File: config.mk
export PLATFORM = asap7
export DESIGN_NAME = mem_responder
export DESIGN_NICKNAME = d
export VERILOG_FILES = /design/src/rtl/mem_pkg.sv /design/src/rtl/mem_array.sv /design/src/rtl/mem_responder.sv
export SDC_FILE = /design/constraint.sdc
export NUM_CORES = 2
export LEC_CHECK = 0
export BUFFER_PORTS_ARGS = -buffer_cell BUFx2_ASAP7_75t_R
export CAP_MARGIN = 20
export CORE_ASPECT_RATIO = 0.6
export CORE_MARGIN = 3
export CORE_UTILIZATION = 30
export CORNER = BC
export DETAILED_ROUTE_END_ITERATION = 10
export SLEW_MARGIN = 15
export SYNTH_ARGS = -nofsm -noshare
export SYNTH_HDL_FRONTEND = slang
export SYNTH_SLANG_ARGS = --single-unit
File: constraint.sdc
# times in ps, capacitances in fF
create_clock -name clk -period 520 [get_ports clk]
set_input_delay 26 -clock clk [delete_from_list [all_inputs] [get_ports clk]]
set_output_delay 26 -clock clk [all_outputs]
set_load 2 [all_outputs]
File: src/rtl/mem_pkg.sv
// Shared types and helpers for the memory responder: FSM states, word size,
// and the alignment/range check applied to every request.
package mem_pkg;

  localparam int unsigned WORD_BYTES = 4;

  typedef enum logic [1:0] {
    IDLE = 2'd0,
    WAIT = 2'd1,
    RESP = 2'd2
  } state_e;

  // An address is bad if it is not word aligned or its word index falls past the array.
  function automatic logic addr_err(input logic [31:0] adr, input int unsigned depth);
    return (adr[1:0] != 2'b00) || ({2'b00, adr[31:2]} >= depth);
  endfunction

endpackage

File: src/rtl/mem_array.sv
// Word storage: one synchronous write port, one synchronous read port with
// enable, no reset.
module mem_array #(
  parameter int unsigned DEPTH     = 64,
  parameter int unsigned AW        = (DEPTH > 1) ? $clog2(DEPTH) : 1,
  parameter string       INIT_FILE = ""
) (
  input  logic          clk,
  input  logic          we_i,
  input  logic [AW-1:0] waddr_i,
  input  logic [31:0]   wdata_i,
  input  logic          re_i,
  input  logic [AW-1:0] raddr_i,
  output logic [31:0]   rdata_o
);

  logic [31:0] mem_q [DEPTH];

  // rdata_o only moves on an enabled read, so it holds across writes.
  always_ff @(posedge clk) begin
    if (we_i) mem_q[waddr_i] <= wdata_i;
    if (re_i) rdata_o <= mem_q[raddr_i];
  end

endmodule

File: src/rtl/mem_responder.sv
// Memory responder: accepts one request in IDLE, waits WAIT_STATES cycles, then
// returns a one-cycle response with alignment/range error reporting.
//   state | meaning
//   IDLE  | ready; a valid request is accepted on the next edge
//   WAIT  | counting down the wait states for the captured request
//   RESP  | resp_valid strobe for one cycle, then back to IDLE
module mem_responder
  import mem_pkg::*;
#(
  parameter int unsigned DEPTH_WORDS = 64,
  parameter int unsigned WAIT_STATES = 2,
  parameter string       INIT_FILE   = ""
) (
  input  logic        clk,
  input  logic        reset,
  input  logic        req_valid,
  output logic        req_ready,
  input  logic        MemWrite,
  input  logic [31:0] Adr,
  input  logic [31:0] WriteData,
  output logic [31:0] ReadData,
  output logic        resp_valid,
  output logic        resp_err
);

  localparam int unsigned AW       = (DEPTH_WORDS > 1) ? $clog2(DEPTH_WORDS) : 1;
  localparam int unsigned BS       = $clog2(WORD_BYTES);
  localparam logic [3:0]  CNT_LOAD = (WAIT_STATES > 0) ? 4'(WAIT_STATES - 1) : 4'd0;

  state_e        state_q, state_d;
  logic [3:0]    cnt_q, cnt_d;
  logic          write_q;
  logic [31:0]   adr_q, wdata_q;
  logic          err_q, err_d;
  logic          rd_clr_q, rd_clr_d;

  logic          accept, enter_resp;
  logic          eff_write, eff_err;
  logic [31:0]   eff_adr, eff_wdata, mem_rdata;
  logic          mem_we, mem_re;
  logic [AW-1:0] mem_idx;

  // With zero wait states the array is accessed on the accepting edge itself,
  // so the live inputs stand in for the not-yet-captured registers.
  always_comb begin
    accept     = (state_q == IDLE) && req_valid;
    eff_write  = (state_q == IDLE) ? MemWrite  : write_q;
    eff_adr    = (state_q == IDLE) ? Adr       : adr_q;
    eff_wdata  = (state_q == IDLE) ? WriteData : wdata_q;
    eff_err    = addr_err(eff_adr, DEPTH_WORDS);
    enter_resp = (accept && (WAIT_STATES == 0)) ||
                 ((state_q == WAIT) && (cnt_q == 4'd0));
    mem_idx    = eff_adr[BS +: AW];
    mem_we     = reset && enter_resp && eff_write && !eff_err;
    mem_re     = reset && enter_resp && !eff_write && !eff_err;

    err_d    = err_q;
    rd_clr_d = rd_clr_q;
    if (enter_resp) begin
      err_d = eff_err;
      if (eff_err)         rd_clr_d = 1'b1;
      else if (!eff_write) rd_clr_d = 1'b0;
    end
  end

  always_comb begin
    state_d = state_q;
    cnt_d   = cnt_q;
    case (state_q)
      IDLE: begin
        if (req_valid) begin
          if (WAIT_STATES == 0) begin
            state_d = RESP;
          end else begin
            state_d = WAIT;
            cnt_d   = CNT_LOAD;
          end
        end
      end
      WAIT: begin
        if (cnt_q == 4'd0) state_d = RESP;
        else               cnt_d   = cnt_q - 4'd1;
      end
      RESP:    state_d = IDLE;
      default: state_d = IDLE;
    endcase
  end

  always_ff @(posedge clk or negedge reset) begin
    if (!reset) begin
      state_q  <= IDLE;
      cnt_q    <= 4'd0;
      write_q  <= 1'b0;
      adr_q    <= 32'd0;
      wdata_q  <= 32'd0;
      err_q    <= 1'b0;
      rd_clr_q <= 1'b1;
    end else begin
      state_q  <= state_d;
      cnt_q    <= cnt_d;
      err_q    <= err_d;
      rd_clr_q <= rd_clr_d;
      if (accept) begin
        write_q <= MemWrite;
        adr_q   <= Adr;
        wdata_q <= WriteData;
      end
    end
  end

  mem_array #(
    .DEPTH     (DEPTH_WORDS),
    .AW        (AW),
    .INIT_FILE (INIT_FILE)
  ) u_array (
    .clk     (clk),
    .we_i    (mem_we),
    .waddr_i (mem_idx),
    .wdata_i (eff_wdata),
    .re_i    (mem_re),
    .raddr_i (mem_idx),
    .rdata_o (mem_rdata)
  );

  // rd_clr_q forces zero after reset and after an error until the next good read.
  assign ReadData   = rd_clr_q ? 32'd0 : mem_rdata;
  assign req_ready  = (state_q == IDLE);
  assign resp_valid = (state_q == RESP);
  assign resp_err   = (state_q == RESP) && err_q;

endmodule

=== After elaboration in Yosys (flattened, before gate mapping) ===
Memories as Yosys holds them, arrays and structs flattened. A register that Yosys moved wholly into a read port is not among the register bits.
Index checks and enable logic that the tools add are counted.

* Multiplexer cells: 14
* Reductions and logical operators: 18
* Add/sub/neg operators: 1
* Eq/ne operators: 6
* Magnitude comparators: 1

{| class="wikitable"
|+ Operators by type and width
! kind !! count
|-
| 32-bit 2-to-1 mux || 3
|-
| 30-bit by 7-bit greater-or-equal comparator with 1-bit output (second input constant) || 1
|-
| 1-bit logical AND || 8
|-
| 4-bit 2-to-1 mux || 2
|-
| 4-bit case mux with 2 select lines || 1
|-
| 1-bit 2-to-1 mux || 5
|-
| 4-bit logical NOT || 1
|-
| 2-bit 2-to-1 mux || 2
|-
| 2-bit by 1-bit != test with 1-bit output (second input constant) || 2
|-
| 2-bit != test (second input constant) || 2
|-
| 2-bit case mux with 2 select lines || 1
|-
| 2-bit AND reduction || 2
|-
| 2-bit nonzero test || 2
|-
| 4-bit by 1-bit subtractor with 4-bit output (second input constant) || 1
|-
| 3-bit AND reduction || 1
|-
| 2-bit by 1-bit == test with 1-bit output (second input constant) || 1
|-
| 2-bit == test (second input constant) || 1
|-
| 1-bit logical NOT || 2
|-
| 2-bit logical NOT || 1
|-
| 1-bit logical OR || 1
|}

* Memories: 1
* Bits of input ports: 68
* RAM bits: 2048
* Logic and storage cells: 48
* Register bits after elaboration: 73
* Output and inout port bits: 35

{| class="wikitable"
|+ Memories
! name !! depth !! width !! read ports !! clocked after memory_dff !! wr ports !! RTL line !! source
|-
| u_array.mem_q || 64 || 32 || 1 || 1 || 1 || mem_array.sv:17 || <nowiki>logic [31:0] mem_q [DEPTH];</nowiki>
|}

=== Longest topological paths before layout ===
* Depth after elaboration: 8
* Depth in mapped cells: 13
* Mapped depth without buffers: 9

=== Cells and area by module ===
Synthesis repeated with hierarchy kept, for this count alone.

* Cells, all modules: 11601
* Area total of the unflattened synthesis: 1446.453 sq um

{| class="wikitable"
|+ By module, submodules not included
! module !! cells an instance !! times used !! seq. area each (sq um) !! area an instance (sq um)
|-
| mem_array || 11198 || 1 || 606.528 || 1389.037
|-
| mem_responder || 403 || 1 || 27.673 || 57.416
|}

=== Worst setup path after synthesis ===
Ideal clock, no wire load.

* Path kind: reg-to-reg
* From: reg state_q[0]
* To: mem u_array.mem_q[27][26]
* Setup time: 15.1 ps
* Slack: 213.9 ps
* Buffers on the path: 4
* Stages on the path, launching flop included: 13
* Clock period less this slack: 306.1 ps
* Arrival: 291.0 ps
* Cell sequence: DFFASRHQNx1 > BUFx3 > INVx1 > AND3x1 > BUFx2 > NAND2x1 > AOI211x1 > AND4x1 > BUFx6f > NAND2x2 > BUFx3 > NAND2x1 > OA21x2

* Word-level cells in the longest chain between the ends: 8
* Elaborated cells on any way between the ends: 15
* Classes of those cells: 1 x order compare; 1 x eq/ne; 5 x mux; 8 x reduce/logical

{| class="wikitable"
|+ Ends and longest elaborated chain
! item !! RTL line !! source
|-
| start, declared || mem_responder.sv:30 || <nowiki>state_e state_q, state_d;</nowiki>
|-
| start signal, assigned || mem_responder.sv:99 || <nowiki>state_q <= state_d;</nowiki>
|-
| 2-bit logical NOT || mem_responder.sv:47, mem_responder.sv:48, mem_responder.sv:49 ||
|-
| 32-bit 2-to-1 mux || mem_responder.sv:48 || <nowiki>eff_adr = (state_q == IDLE) ? Adr : adr_q;</nowiki>
|-
| 30-bit by 7-bit greater-or-equal comparator with 1-bit output / 2-bit nonzero test (equally long branches) || mem_pkg.sv:15 || <nowiki>return (adr[1:0] != 2'b00) || ({2'b00, adr[31:2]} >= depth);</nowiki>
|-
| 1-bit logical OR || mem_pkg.sv:15 ||
|-
| 1-bit logical NOT || mem_responder.sv:54 || <nowiki>mem_we = reset && enter_resp && eff_write && !eff_err;</nowiki>
|-
| 1-bit logical AND || mem_responder.sv:54 ||
|-
| 1-bit 2-to-1 mux || mem_array.sv:21 || <nowiki>if (we_i) mem_q[waddr_i] <= wdata_i;</nowiki>
|-
| 1-bit 2-to-1 mux (not written as such) || mem_array.sv:21 ||
|-
| end, declared || mem_array.sv:17 ||
|}

Several ways; a longest one is shown, not always the timed one.

=== Final worst setup path ===
* From: reg state_q[0]
* To: mem u_array.mem_q[55][7]

Same word-level chain as after synthesis.

==> run_results.csv <==
group,metric,value,unit
timing,final-hold-violation-count,0,
finish,nNetsFinal,9910,
worst_setup_path,path_buf_inv,3,
pwr,p_sw_share,36.3,%
worst_setup_path,path_cells,"BUFx3 > INVx1 > AND3x1 > NAND2x1 > AOI211x1 > AND3x1 > NAND2x2 > BUFx6f > NAND2x1 > OA21x2",
floorplanning,die_w,93.0,um
route,drt_iter0_drc,2387,
status,outcome,"completed",
grt,m2_usage,24.2,%
grt,grt_first_pass_wirelength,61.2,mm
timing,setup_tns,0,ps
clock_tree,clk_latency,106,ps
finish,final_util,32.3,%
worst_hold_path,hold_class,"in -> reg",
pwr,p_comb_share,44.1,%
finish,drive_gt1_share,44.9,%
clock_tree,cts_tree,"built",
floorplanning,core_area,0.00451,mm^2
worst_hold_path,holdPathStages,7,
clock_tree,cts_max_level,3,
place,routabilityCongestion,0.606,
place,dp_hpwl,29.0,mm
synthesis,ys_seq_area_share,46.5,%
finish,n_antenna_cell,0,
worst_setup_path,r2r_start,"state_q[0]",
timing,fin_crit,516,ps
route,drc,0,
worst_setup_path,cpPeakStageDelay,78,ps
pwr,peakVddDrop,6720,uV
pwr,powerDensity,14400,mW/mm^2
synthesis,avgSynthCellArea,0.142,um^2
route,m3_length,18.6,mm
worst_hold_path,min_from,"Adr[7]",
timing,max_freq,1940,MHz
route,wl_m4,7.86,mm
grt,grt_pass1_vias,83300,
timing,setup-violations-final,0,
finish,postLayoutCellArea,0.00146,mm^2
synthesis,ys_seq_elements,2153,
worst_setup_path,arrival,602,ps
finish,layout.cells.non_filler,10600,
worst_hold_path,min_to,"adr_q[7]",
worst_setup_path,cp-start-kind,"flop",
timing,min_period_over_period,99.3,%
grt,track_usage,9.50,%
synthesis,synthTopCellsByArea,"DFFHQNx1 45%, OA21x2 16%, NAND2x1 13%",
grt,m3_usage,16.3,%
route,wl_per_cell,4.28,um
place,placed_cell_area,0.00136,mm^2
clock_tree,cts_root_buf,"BUFx24",
synthesis,synth_warnings,1,
place,dp_cells,9873,
pwr,power_frac_seq,30.6,%
grt,grt_max_degree,77,
timing,skew,21.0,ps
floorplanning,pin_count,103,
timing,grt_setup_unrepaired,"no",
worst_setup_path,critPathSlowestCell,"AND3x1",
timing,drv_slew,0,
worst_setup_path,cpLargestDelayFamily,"simple AND/OR/NAND/NOR gates",
synthesis,synthCells,9581,
timing,slew_headroom,4.34,%
route,antenna_left,0,
job,max-cap-violations,0,
floorplanning,start_util,30.2,%
synthesis,synthesis.area,0.00136,mm^2
pwr,p_int,13.4,mW
worst_setup_path,cp-end-kind,"flop",
timing,tightest_slew,306,ps
grt,grt.overflow.total,0,
clock_tree,cts_buffer_depth,3,
place,port_buffers,102,
route,viasPerCell,9.57,
clock_tree,clkTransAtPathRegs,15,ps
synthesis,yosys.area.top_type,"DFFHQNx1",
grt,top_usage_layer,"M2",
worst_setup_path,reg2reg_depth,10,
worst_setup_path,r2r_slack,4,ps
floorplanning,num_rows,192,
route,dr.pass1.iters,5,
worst_setup_path,path_class,"reg -> reg",
worst_setup_path,worstPathRequired,606,ps
route,num_vias,101000,
route,routed_wl,45.4,mm
pwr,p_leak,1030,nW
floorplanning,dieArea,0.00541,mm^2
clock_tree,cts.sinks,2153,
worst_setup_path,cp_max_fo,52,
clock_tree,cts-buffers-inserted,95,
grt,grt_use_m4,5.12,%
pwr,power_frac_clock,25.2,%
finish,syn2layout_area_growth,6.84,%
pwr,p_switching,7.61,mW
route,drt-m2-wl,18.2,mm
synthesis,yosysTopAreaCellShare,44.5,%
worst_setup_path,rr_endpoint,"u_array.mem_q[55][7]",
floorplanning,die_height,58.2,um
synthesis,synth_cell_types,38,
-- flip-flops by register name (all words and copies together) (netlist names) --
| name | count |
|---|---|
| err_q | 1 |
| write_q | 1 |
| adr_q | 32 |
| state_q | 2 |
| cnt_q | 4 |
| rd_clr_q | 1 |
| wdata_q | 32 |
| u_array.mem_q | 2048 |
| u_array.rdata_o | 32 |
-- cell families after synthesis --
logic type             count (synthesis)  synth area share, %
flip-flops                          2153                 46.5
other                                  1              0.00321
buffers and inverters               1007                 5.63
AND/OR/NAND/NOR                     2674                 17.7
AO/OA/AOI/OAI                       3746                 30.1
-- worst max-delay path by stage --
stage / start / endpoint / depth (start not counted)
after floorplan: state_q[0] / u_array.mem_q[27][26] / 12
after global placement: state_q[0] / u_array.mem_q[55][20] / 10
after detailed placement: state_q[0] / u_array.mem_q[55][28] / 10
after CTS: state_q[0] / u_array.mem_q[55][7] / 10
after global routing: state_q[0] / u_array.mem_q[55][7] / 10
final: state_q[0] / u_array.mem_q[55][7] / 10
-- placed cells by master (no fill, tap or decap), types with 7 or more instances in the layout --
cell type	count
OAI22x1	13
OA222x2	129
AO21x2	10
OR2x2	22
OR3x1	22
INVx3	7
AND3x1	89
AOI22x1	24
AND4x1	149
BUFx6f	97
AOI21x1	27
AO221x1	30
BUFx24	102
OA21x2	2202
BUFx2	664
DFFASRHQNx1	73
OA22x2	464
INVx1	46
NAND2x1	2071
AO21x1	611
AND2x2	95
OAI21x1	8
NOR2x1	102
DFFHQNx1	2080
AND5x1	10
BUFx3	307
NAND2x2	71
OA211x2	206
BUFx12	19
OR4x1	20
BUFx4f	12
TIEHIx1	73
-- metrics by stage --
step                hold WS, ps  setup slack (ps)  power [mW]
global placement           35.8              35.4        15.4
floorplan                 0.208               214        13.4
CTS                      0.0928              51.4        20.8
detailed placement         35.8              45.8        15.4
global route               13.6              5.54        21.3
finish                     18.8              3.86        21.0
-- power by group through the flow --
stage                     logic [mW]  clock network, mW  registers (mW)
after global placement          8.78                  0            6.67
after global routing            9.47               5.44            6.43
after detailed placement        8.78                  0            6.67
after floorplan                 6.69                  0            6.66
final                           9.27               5.29            6.43
after CTS                       9.08               5.29            6.44
-- what timing repair did --
| item | CTS | global route |
|---|---|---|
| hold buffers | 545 | 0 |
| endpoints found under the hold margin | 615 | 0 |
| setup buffers | 0 | 0 |
-- tightest hold or removal path, stage by stage --
cell    delay [ps]
BUFx2           10
BUFx2           12
BUFx2           12
BUFx2           16
BUFx2           18
AO21x1          15
BUFx2           13
-- cell type report --
| cell class | instances | area, um^2 |
|---|---|---|
| Timing Repair Buffer | 1053 | 88.9 |
| Fill cell | 18200 | 3050 |
| Clock buffer | 153 | 52.0 |
| Tap cell | 675 | 19.7 |
| Multi-Input combinational cell | 6420 | 653 |
| Inverter | 46 | 2.03 |
| Tie cell | 73 | 3.19 |
| Clock inverter | 23 | 3.38 |
| Sequential cell | 2153 | 634 |
-- Yosys cell counts (all sizes together) --
cell,n
NOR2,103
INV,46
OA21,2202
OR2,23
AOI22,24
AO32,1
AO31,1
OA22,464
AOI211,6
AOI21,27
OR3,26
AO21,621
OA31,3
OR4,24
OA222,129
AO221,30
AND4,149
AO22,6
BUF,961
TIEHI,1
NAND2,2142
AND2,101
OA33,5
AND3,90
OAI21,8
OA211,206
OR5,3
DFFHQN,2080
OAI22,13
NAND3,3
DFFASRHQN,73
AND5,10
-- per-layer routing --
metal | up-vias | share of wire, %
M2 | 57900 | 40
M5 | 16 | 1.7
M6 | 0 | 0.022
M3 | 9223 | 41
M4 | 619 | 17
M1 | 33700 | -
M7 | - | 0
(Power assumes the default switching activity.)
